===== src/rtl/adder_tree_pkg.sv =====
// Shared parameters and width helpers for the two-stage four-operand adder tree.
package adder_tree_pkg;

    localparam int NARROW_W_DEF = 4;
    localparam int WIDE_W_DEF   = 8;

    // Two additions of WIDE_W-bit-or-narrower operands need two carry bits.
    function automatic int sum_w(input int wide_w);
        return wide_w + 2;
    endfunction

endpackage


===== src/rtl/pipe_add.sv =====
// One registered adder stage: (WIDTH+1)-bit sum of two unsigned inputs plus a valid bit.
module pipe_add #(
    parameter int WIDTH = 8
) (
    input  logic             clk,
    input  logic             rst_n,
    input  logic             valid_in,
    input  logic [WIDTH-1:0] x,
    input  logic [WIDTH-1:0] y,
    output logic             valid_q,
    output logic [WIDTH:0]   sum_q
);

    // Data loads every cycle; only valid_q qualifies it.
    always_ff @(posedge clk or negedge rst_n) begin
        if (!rst_n) begin
            valid_q <= 1'b0;
            sum_q   <= '0;
        end else begin
            valid_q <= valid_in;
            sum_q   <= {1'b0, x} + {1'b0, y};
        end
    end

endmodule


===== src/rtl/adder_tree.sv =====
// Two-stage pipelined unsigned adder: sum3 = a + b + c + d, two cycles after sampling.
// Handshake: valid-only, no ready; out_valid qualifies sum3 and a result appears every cycle.
module adder_tree
    import adder_tree_pkg::*;
#(
    parameter int NARROW_W = NARROW_W_DEF,
    parameter int WIDE_W   = WIDE_W_DEF
) (
    input  logic                        clk,
    input  logic                        rst_n,
    input  logic                        in_valid,
    input  logic [NARROW_W-1:0]         a,
    input  logic [NARROW_W-1:0]         b,
    input  logic [WIDE_W-1:0]           c,
    input  logic [WIDE_W-1:0]           d,
    output logic                        out_valid,
    output logic [sum_w(WIDE_W)-1:0]    sum3
);

    localparam int SUM_W = sum_w(WIDE_W);

    logic              v1_ab;
    logic              v1_cd;
    logic [NARROW_W:0] sum1;
    logic [WIDE_W:0]   sum2;
    logic [WIDE_W:0]   sum1_x;
    logic [SUM_W-1:0]  sum3_q;
    logic              v2;

    pipe_add #(.WIDTH(NARROW_W)) u_add_ab (
        .clk      (clk),
        .rst_n    (rst_n),
        .valid_in (in_valid),
        .x        (a),
        .y        (b),
        .valid_q  (v1_ab),
        .sum_q    (sum1)
    );

    pipe_add #(.WIDTH(WIDE_W)) u_add_cd (
        .clk      (clk),
        .rst_n    (rst_n),
        .valid_in (in_valid),
        .x        (c),
        .y        (d),
        .valid_q  (v1_cd),
        .sum_q    (sum2)
    );

    assign sum1_x = (WIDE_W + 1)'(sum1);

    // Both first-stage valid bits carry the same registered in_valid.
    pipe_add #(.WIDTH(WIDE_W + 1)) u_add_final (
        .clk      (clk),
        .rst_n    (rst_n),
        .valid_in (v1_ab & v1_cd),
        .x        (sum1_x),
        .y        (sum2),
        .valid_q  (v2),
        .sum_q    (sum3_q)
    );

    assign out_valid = v2;
    assign sum3      = sum3_q;

endmodule


===== config.mk =====
export PLATFORM = ihp-sg13g2
export DESIGN_NAME = adder_tree
export DESIGN_NICKNAME = d
export VERILOG_FILES = /design/src/rtl/adder_tree_pkg.sv /design/src/rtl/pipe_add.sv /design/src/rtl/adder_tree.sv
export SDC_FILE = /design/constraint.sdc
export NUM_CORES = 1
export LEC_CHECK = 0
export BUFFER_PORTS_ARGS = -buffer_cell sg13g2_buf_2
export CORE_UTILIZATION = 43
export DETAILED_ROUTE_END_ITERATION = 10
export GPL_TIMING_DRIVEN = 0
export PLACE_DENSITY = 0.7
export SETUP_SLACK_MARGIN = 0.02
export SYNTH_ARGS = -nofsm -noshare
export SYNTH_HDL_FRONTEND = slang
export SYNTH_SLANG_ARGS = --single-unit
export TNS_END_PERCENT = 5

===== constraint.sdc =====
create_clock -name clk -period 1 [get_ports clk]
set_input_delay 0.15 -clock clk [delete_from_list [all_inputs] [get_ports clk]]
set_output_delay 0.15 -clock clk [all_outputs]
set_load 0.01 [all_outputs]

After elaboration in Yosys (flattened, before gate mapping):

Cells that the tools add are included.

* $add $sub $neg: 3

Operators by type and width (number)
* 5-bit by 9-bit adder with 10-bit output: 1
* 8-bit by 8-bit adder with 9-bit output: 1
* 4-bit by 4-bit adder with 5-bit output: 1

* register bits after elaboration: 26
* bits of input ports: 27
* logic and storage cells: 8

Longest topological paths before layout:

Gate-level depths: netlist (run 1).

* word-level depth: 1
* depth in mapped cells: 6

By module:

From an unflattened synthesis (run 1), not the netlist that was laid out.

* cells, all modules: 159
* area, all modules: 2732.3 µm²

By module, submodules not included
* pipe_add at u_add_final: times used 1, cells an instance 70, area each 1175.6 µm²
* pipe_add at u_add_cd: times used 1, cells an instance 63, area each 1043.2 µm²
* pipe_add at u_add_ab: times used 1, cells an instance 24, area each 497.1 µm²
* adder_tree: times used 1, cells an instance 2, area each 16.3 µm²

Least setup slack after synthesis (run 1):

No wires, ideal clock.

* kind: register to register
* from: register u_add_cd.sum_q[0]
* to: register u_add_final.sum_q[8]
* arrival time: 869 ps
* data required time: 878 ps
* slack: 9 ps
* stages on the path, launching flop included: 7
* buffers on the path: 0
* period minus slack after synthesis: 991 ps
* cells stage by stage: dfrbpq_1 a22oi_1 o21ai_1 o21ai_1 o21ai_1 nand3_1 xnor2_1

* word-level cells in the longest chain between the ends: 1

RTL lines
* start, declared: RTL line pipe_add.sv:11 `output logic [WIDTH:0] sum_q`
* start signal, assigned: RTL line pipe_add.sv:21 `sum_q <= {1'b0, x} + {1'b0, y};`
* 5-bit by 9-bit adder with 10-bit output: RTL line pipe_add.sv:21
* end signal, assigned: RTL line pipe_add.sv:21
* end, declared: RTL line pipe_add.sv:11

Every way passes these cells.

Worst setup path after layout (run 1):

* from: register u_add_ab.sum_q[1]
* to: register u_add_final.sum_q[7]

* word-level cells in the longest chain between the ends: 1

RTL lines (RTL line)
* start, declared: pipe_add.sv:11
* start signal, assigned: pipe_add.sv:21
* 5-bit by 9-bit adder with 10-bit output: pipe_add.sv:21

Every way passes these cells.

==> results of run 1 <==
synth_stat cells (all sizes together), types with 3 or more instances:
cell	number
a21oi	9
a22oi	4
and2	5
dfrbpq	26
inv	3
nand2	9
nand3	9
nor2	17
nor3	4
o21ai	12
or2	4
xnor2	24
xor2	11
worst reg2reg max path: cells and delay by family (launching register included):
| kind | cells | stage delay [ps] |
|---|---|---|
| flip-flops | 1 | 200 |
| XOR/XNOR | 1 | 90 |
| buffers and inverters | 1 | 120 |
| AND/OR/NAND/NOR | 1 | 50 |
| AO/OA/AOI/OAI | 4 | 430 |
kinds of logic (layout without fill, tap and decap cells):
logic type	after synthesis	count (layout)	synth area share, %
buffers and inverters	3	58	0.654
DFF	26	26	51.0
xor gates and xnor gates	35	35	20.4
and+or+nand+nor	52	52	17.9
AOI/OAI and AO/OA	26	26	10.1
state kept, by name (all words and copies together), names as in the netlist:
signal,count
u_add_final.sum_q,10
u_add_cd.sum_q,9
u_add_ab.sum_q,5
u_add_cd.valid_q,1
u_add_final.valid_q,1
final timing paths:
check                             startpoint              endpoint  slack, ps  cells past startpoint
min in group asynchronous              rst_n  u_add_final.sum_q[1]        370                      3
max in group asynchronous              rst_n     u_add_cd.sum_q[5]        510                      3
setup reg to reg           u_add_ab.sum_q[1]  u_add_final.sum_q[7]       -0.7                      7
hold reg to reg             u_add_cd.valid_q   u_add_final.valid_q        200                      0
setup / recovery           u_add_ab.sum_q[1]  u_add_final.sum_q[7]       -0.7                      7
hold / removal                      in_valid      u_add_cd.valid_q         50                      1
repair_timing:
action | CTS | global route
hold endpoints to repair | 0 | 0
pin swaps | 3 | 6
resized for setup | 5 | 1
setup buffers | 5 | 1
endpoints found under the setup margin | 5 | 9
hold buffers | 0 | 0
power by group:
group / switching [mW] / internal, mW / total (mW)
Sequential: 0.0626 / 1.72 / 1.78
Combinational: 0.271 / 0.298 / 0.569
Clock: 0.196 / 0.190 / 0.386
metal layers:
layer | share of wire [%] | wire length [um] | vias to the layer above | GRT usage (%)
Metal1 | - | - | 611 | -
Metal2 | 58 | 2170 | 431 | 12.5
Metal3 | 40 | 1490 | 24 | 5.99
Metal4 | 2.6 | 98 | 0 | 0
Metal5 | 0 | 0 | - | 0
cell type report:
class | instances | area share [%]
Multi-Input combinational cell | 113 | 40.3
Clock buffer | 5 | 2.41
Timing Repair Buffer | 48 | 13.9
Inverter | 3 | 0.542
Sequential cell | 26 | 42.6
Clock inverter | 2 | 0.362
stage by stage:
stage | hold slack (ps) | instances
after floorplan | 182 | 142
after global placement | 190 | 179
after detailed placement | 194 | 184
after CTS | 39.2 | 196
after global routing | 26.0 | 197
final | 46.1 | 197
==> results.cfg, run 1 <==
[global_routing]
grt_first_pass_wirelength_um = 5930
grt_overflow = 0
grt_max_degree = 9
grt_pass1_vias = 1047
grt_usage_pct = 4.42
antenna_found_initial = 0

[place]
place_ws_ps = -141
dpl_cell_area_sq_mm = 0.00287
place_congestion = 0.506
port-buffer-count = 37
hpwl_um = 3040

[hold_path]
hold_class = in -> reg

[floorplanning]
start_util_pct = 45.8
die_x_um = 111
row_count = 19
io_pins = 38
tapCellCount = 0
die_h_um = 111
dieArea_sq_mm = 0.0124
core_sq_mm = 0.00545

[layout]
drive_above_1_share_pct = 26.9
synthToLayoutAreaGrowth_pct = 20.6
final_area_sq_mm = 0.00301
finish.net_count = 224
utilization_pct = 55.3
n_fill_cell = 312
final-seq-area_sq_mm = 0.00128
final_common_cell = buf_2
n_antenna_cell = 0
final_cell_mix = 38 x buf_2, 24 x xnor2_1, 22 x dfrbpq_1, 17 x nor2_1, 12 x o21ai_1
multiInputGateArea_sq_mm = 0.00121

[yosys]
synth_top_flop_cell = dfrbpq_1
syn-instance-count = 142
syn-num-nets = 169
yosys.cell_types.count = 21
netlist_area_sq_mm = 0.00250
synth_area_leaders = dfrbpq_1 51%, xnor2_1 14%, xor2_1 6.4%
ys_ff_latch = 26
synth_area_leader_cell = dfrbpq_1
ys.warnings.count = 1
synth_top_cell_area_share_pct = 51.0
synth_area_per_cell_sq_um = 17.6
yosysSeqAreaShare_pct = 51.0

[detailed_routing]
vias = 1066
first_iter_violations = 51
drtAntennaViolNets = 0
drt_pass1_iterations = 4
routedWlPerCell_um = 19.1
routed_wl_um = 3760
drc = 0
viasPerCell = 5.41

[worst_setup_path]
startpoint_type = flip-flop
path_delay_family = compound AO/OA/AOI/OAI gates
crit_chain = a22oi_1, o21ai_1, o21ai_1, o21ai_1, buf_2, nand2_2, xnor2_1
critPathMostFrequentCell = o21ai_1
cp.required_ps = 1070
worst_setup_path_end_kind = flip-flop
arrival_ps = 1080
crit_buf_inv = 1
critPathKind = reg -> reg
max_stage_delay_ps = 200
slowest_stage = dfrbpq_2
crit_fanout = 3

[clocking]
numCtsBuffers = 5
htreeDepth = 2
cts_tree = done
clock_latency_ps = 190
path_clk_slew_ps = 40
cts-root-buf = buf_4
clock-sinks = 26
cts_buffer_depth = 2

[sta]
rsz0062_at_grt = true
hold_viol_final = 0
max_freq_mhz = 999
worstMarginPinSlew_ps = 238
timing.final.crit_share_pct = 100
finClkSkew_ps = 1.49
period_needed_ps = 1000
setup_viol = 1
drv_fanout = 0
drv_slew = 0
worst_slack_ps = -0.697
setup-tns-final_ps = -0.697
relSlewSlack_pct = 90.5

[job]
maxCapViolCount = 0

[run_status]
status = finished with violations
violations = setup timing

[pwr]
power.leakage_nw = 168
power_mw = 2.74
peakVddDrop_v = 0.00662
powerDensity_mw_per_mm2 = 909
Note: power is estimated with default switching activity, not from simulation.
==> inputs of run 2 (changes only) <==
--- a/config.mk
+++ b/config.mk
@@ -9,7 +9,8 @@
 export CORE_UTILIZATION = 43
 export DETAILED_ROUTE_END_ITERATION = 10
 export GPL_TIMING_DRIVEN = 0
-export PLACE_DENSITY = 0.7
+export MAX_ROUTING_LAYER = Metal4
+export PLACE_DENSITY = 0.67
 export SETUP_SLACK_MARGIN = 0.02
 export SYNTH_ARGS = -nofsm -noshare
 export SYNTH_HDL_FRONTEND = slang
==> constraint.sdc (replaced) <==
create_clock -name clk -period 1.1 [get_ports clk]
set_input_delay 0.165 -clock clk [delete_from_list [all_inputs] [get_ports clk]]
set_output_delay 0.165 -clock clk [all_outputs]
set_load 0.01 [all_outputs]
==> run 2 against run 1 <==
The run now ends clean. Routed wire length up 3.5%. Final cell count up 2.0%. Clock skew up 0.70 ps. Die area unchanged. Non-clock buffer count up 4. Highest routed layer unchanged.
==> results.cfg, run 2 (same netlist as run 1, synthesis figures left out) <==
[global_routing]
grt_max_degree = 9
grt_usage_pct = 6.17
antenna_found_initial = 0
grt_first_pass_wirelength_um = 6110
grt_pass1_vias = 1028
grt_overflow = 0

[clocking]
htreeDepth = 2
clock_latency_ps = 190
clock-sinks = 26
numCtsBuffers = 5
cts-root-buf = buf_4
cts_tree = done
cts_buffer_depth = 2
cts.hold.buffers_added = 0
path_clk_slew_ps = 40

[detailed_routing]
first_iter_violations = 55
routed_wl_um = 3890
drc = 0
route.metal3.wl_um = 1420
drtAntennaViolNets = 0
viasPerCell = 5.44
drt_pass1_iterations = 4
routedWlPerCell_um = 19.3
drt-metal2-wl_um = 2280
vias = 1094
wl_metal4_um = 192

[sta]
rsz0062_at_grt = true
worstMarginPinSlew_ps = 255
hold_viol_final = 0
relSlewSlack_pct = 89.8
drv_slew = 0
timing.final.crit_share_pct = 97.9
drv_fanout = 0
max_freq_mhz = 928
finClkSkew_ps = 2.19
period_needed_ps = 1080
setup_viol = 0

[hold_path]
hold_class = in -> reg

[layout]
n_fill_cell = 322
drive_above_1_share_pct = 26.4
synthToLayoutAreaGrowth_pct = 21.7
utilization_pct = 55.8
final_cell_mix = 39 x buf_2, 24 x xnor2_1, 22 x dfrbpq_1, 16 x nor2_1, 13 x buf_1
n_antenna_cell = 0
top_regs = u_add_final.sum_q x10, u_add_cd.sum_q x9, u_add_ab.sum_q x5
regMostFlops = u_add_final.sum_q
finish.net_count = 228
largest_register_ffs = 10
final_common_cell = buf_2

[job]
maxCapViolCount = 0

[place]
port-buffer-count = 37
hpwl_um = 3130
place_congestion = 0.628

[floorplanning]
die_h_um = 111
io_pins = 38
start_util_pct = 45.8
row_count = 19
tapCellCount = 0
dieArea_sq_mm = 0.0124
die_x_um = 111
core_sq_mm = 0.00545

[worst_setup_path]
reg2reg_slack_ps = 20
cp.required_ps = 1180
slowest_stage = dfrbpq_2
arrival_ps = 1150
max_stage_delay_ps = 190
worst_setup_path_end_kind = flip-flop
critPathKind = reg -> reg
crit_chain = a22oi_1, buf_1, buf_1, buf_1, buf_1, buf_1, buf_1, buf_1, buf_1, nor2_2, xnor2_1
crit_fanout = 3
critPathMostFrequentCell = buf_1
startpoint_type = flip-flop

[pwr]
peakVddDrop_v = 0.00391
powerDensity_mw_per_mm2 = 826
power.leakage_nw = 163
power_mw = 2.51

[run_status]
status = finished clean
-- run 2: cell count changes in the layout (fill, tap and decap cells not counted) --
cell and change:
nand2_1 +1, nand2_2 -1, nor2_2 +1, and2_1 +1, buf_2 +1, buf_1 +3, and2_2 -1, nor2_1 -1
-- run 2: final timing paths --
| check | startpoint | end | cells after the start |
|---|---|---|---|
| max in group asynchronous | rst_n | u_add_ab.sum_q[3] | 4 |
| worst max-delay path | u_add_ab.sum_q[0] | u_add_final.sum_q[2] | 11 |
| worst max register to register | u_add_ab.sum_q[0] | u_add_final.sum_q[2] | 11 |
| worst min-delay path | in_valid | u_add_cd.valid_q | 1 |
| worst min register to register | u_add_cd.valid_q | u_add_final.valid_q | 0 |
| min in group asynchronous | rst_n | u_add_final.sum_q[7] | 2 |
-- run 2: layout make-up --
class,instances,area [sq um],share of cell area (%)
clock inverter,2,10.9,0.358
clock buffer,5,72.6,2.39
multi-input combinational,113,1210,39.8
sequential,26,1280,42.1
inverter,3,16.3,0.537
timing repair buffer,52,448,14.7
-- run 2: per-layer routing --
layer	share of wire (%)	up-vias	track usage, %
Metal5	0	-	-
Metal4	4.9	0	0
Metal2	59	453	12.8
Metal1	-	613	-
Metal3	37	28	5.79
-- run 2: timing repair --
| action | 4_1_cts | 5_1_grt |
|---|---|---|
| resized for setup | 0 | 7 |
| pin swaps | 1 | 4 |
| endpoints found under the setup margin | 2 | 5 |
| setup buffers | 2 | 9 |
-- run 2: power by group --
group	internal [mW]	switching (mW)
clock	0.173	0.174
combinational	0.284	0.256
sequential	1.56	0.0597
-- run 2: per-stage QoR --
step                      hold WS (ps)  setup TNS, ps  worst slack, ps  cell area, sq um  cells
after global routing              46.0           -282            -91.2              3040    201
final                             62.3              0             22.6              3040    201
after CTS                         57.5              0             30.8              2960    192
after detailed placement           190           -162            -44.9              2860    183
after floorplan                    184              0              109              2500    142
after global placement             190          -58.1            -24.5              2830    179
-- run 2: critical path, delay by kind of cell, from the launching register on --
family | cells | cell delay, ps
buffers and inverters | 8 | 540
flip-flops | 1 | 190
AO/OA/AOI/OAI | 1 | 110
XOR/XNOR | 1 | 80
AND/OR/NAND/NOR | 1 | 30
==> inputs of run 3 (changes only) <==
--- a/config.mk
+++ b/config.mk
@@ -6,11 +6,11 @@
 export NUM_CORES = 1
 export LEC_CHECK = 0
 export BUFFER_PORTS_ARGS = -buffer_cell sg13g2_buf_2
-export CORE_UTILIZATION = 43
+export CORE_UTILIZATION = 53
 export DETAILED_ROUTE_END_ITERATION = 10
 export GPL_TIMING_DRIVEN = 0
 export MAX_ROUTING_LAYER = Metal4
-export PLACE_DENSITY = 0.67
+export PLACE_DENSITY = 0.81
 export SETUP_SLACK_MARGIN = 0.02
 export SYNTH_ARGS = -nofsm -noshare
 export SYNTH_HDL_FRONTEND = slang
==> run 3 against run 2 <==
Routed wire length decreased by 3.7%. Critical endpoint is now u_add_final.sum_q[7]. Worst hold slack worse by 12 ps. Critical path type unchanged. Design area shrank 3.3%. Largest cell class unchanged.
==> results.cfg, run 3 (same netlist as run 1, synthesis figures left out) <==
[pwr]
powerDensity_mw_per_mm2 = 812
power_mw = 2.39
power.leakage_nw = 107
peakVddDrop_v = 0.00506

[worst_setup_path]
slowest_stage = dfrbpq_2
crit_fanout = 3
crit_chain = a22oi_1, o21ai_1, o21ai_1, o21ai_1, buf_2, nand2_2, xnor2_1
critPathKind = reg -> reg
reg2reg_slack_ps = 60
startpoint_type = flip-flop
r2r-end = u_add_final.sum_q[7]
r2r_cells = 7
crit_buf_inv = 1
cp.required_ps = 1190
max_stage_delay_ps = 210
timing.rr.start = u_add_ab.sum_q[0]
arrival_ps = 1130
worst_setup_path_end_kind = flip-flop
path_delay_family = compound AO/OA/AOI/OAI gates
critPathMostFrequentCell = o21ai_1

[clocking]
path_clk_slew_ps = 70
htreeDepth = 2
cts_tree = done
numCtsBuffers = 5
clock_latency_ps = 200
cts-root-buf = buf_2
clock-sinks = 26
cts_buffer_depth = 2

[global_routing]
grt_usage_pct = 7.32
grt_pass1_vias = 1048
grt_overflow = 0
grt_first_pass_wirelength_um = 6080
grt_max_degree = 9
antenna_found_initial = 0

[layout]
multiInputGateArea_sq_mm = 0.00121
n_fill_cell = 223
final_area_sq_mm = 0.00294
largest_register_ffs = 10
synthToLayoutAreaGrowth_pct = 17.7
top_regs = u_add_final.sum_q x10, u_add_cd.sum_q x9, u_add_ab.sum_q x5
drive_above_1_share_pct = 27.2
final_common_cell = buf_2
utilization_pct = 67.1
regMostFlops = u_add_final.sum_q
n_antenna_cell = 0
finish.net_count = 218
final_cell_mix = 43 x buf_2, 24 x xnor2_1, 22 x dfrbpq_1, 17 x nor2_1, 12 x o21ai_1
final-seq-area_sq_mm = 0.00128

[detailed_routing]
drt_pass1_iterations = 4
first_iter_violations = 30
vias = 1053
drtAntennaViolNets = 0
routedWlPerCell_um = 19.6
drc = 0
viasPerCell = 5.51
routed_wl_um = 3750

[place]
place_congestion = 0.631
port-buffer-count = 37
place_ws_ps = -41.2
hpwl_um = 3130
dpl_cell_area_sq_mm = 0.00286

[sta]
worst_slack_ps = 56.6
setup_viol = 0
hold_viol_final = 0
period_needed_ps = 1040
rsz0062_at_grt = true
finClkSkew_ps = 4.25
drv_slew = 0
worstMarginPinSlew_ps = 241
setup-tns-final_ps = 0
drv_fanout = 0
relSlewSlack_pct = 90.4
timing.final.crit_share_pct = 94.9
max_freq_mhz = 958

[floorplanning]
die_h_um = 104
row_count = 17
io_pins = 38
start_util_pct = 57.0
die_x_um = 104
dieArea_sq_mm = 0.0107
core_sq_mm = 0.00438
tapCellCount = 0

[job]
maxCapViolCount = 0

[hold_path]
min_to = u_add_cd.valid_q
hold_class = in -> reg
worstHoldPathCells = 1
worstHoldStart = in_valid

[run_status]
status = finished clean
==> run 3: cell types whose count changed in the layout (fill, tap and decap cells not counted), sizes merged <==
cell,before,now
buf,57,47
==> run 3: repair_timing <==
item / 4_1_cts / 5_1_grt
gates resized for setup: 0 / 5
pin swaps: 1 / 2
hold endpoints to repair: 0 / 0
setup buffers: 1 / 0
hold buffers: 0 / 0
setup endpoints to repair: 2 / 5
==> run 3: how the worst max path moves through the flow <==
stage                            from              endpoint  slack, ps  cells after the start
detailed placement               d[1]     u_add_cd.sum_q[5]        -40                      7
CTS                 u_add_cd.sum_q[1]  u_add_final.sum_q[7]         30                      7
finish              u_add_ab.sum_q[0]  u_add_final.sum_q[7]         60                      7
floorplan           u_add_cd.sum_q[0]  u_add_final.sum_q[8]        110                      6
global placement                 d[1]     u_add_cd.sum_q[6]        -10                      7
global route        u_add_cd.sum_q[0]  u_add_final.sum_q[8]        -50                      6
==> run 3: routing by layer <==
layer	share of wire, %	track usage, %	wire [um]	up-vias
Metal2	59	14.6	2200	435
Metal5	0	-	0	-
Metal3	38	7.23	1410	24
Metal1	-	-	-	594
Metal4	3.4	0.182	127	0
==> run 3: power by group <==
group          switching [mW]  internal, mW
logic                   0.242         0.260
clock network           0.171        0.0964
registers              0.0615          1.55
==> run 3: through the flow <==
step | instances | hold slack [ps]
3_3_place_gp | 179 | 190
6_report | 191 | 50.7
4_1_cts | 191 | 36.8
5_1_grt | 191 | 18.1
2_1_floorplan | 142 | 184
3_5_place_dp | 183 | 189
==> run 3: layout make-up <==
cell class	instances	area share, %
clock inverters	2	0.371
multi-input cells	113	41.2
inverters	3	0.556
clock buffers	5	1.54
repair buffers	42	12.7
flip-flops and latches	26	43.6
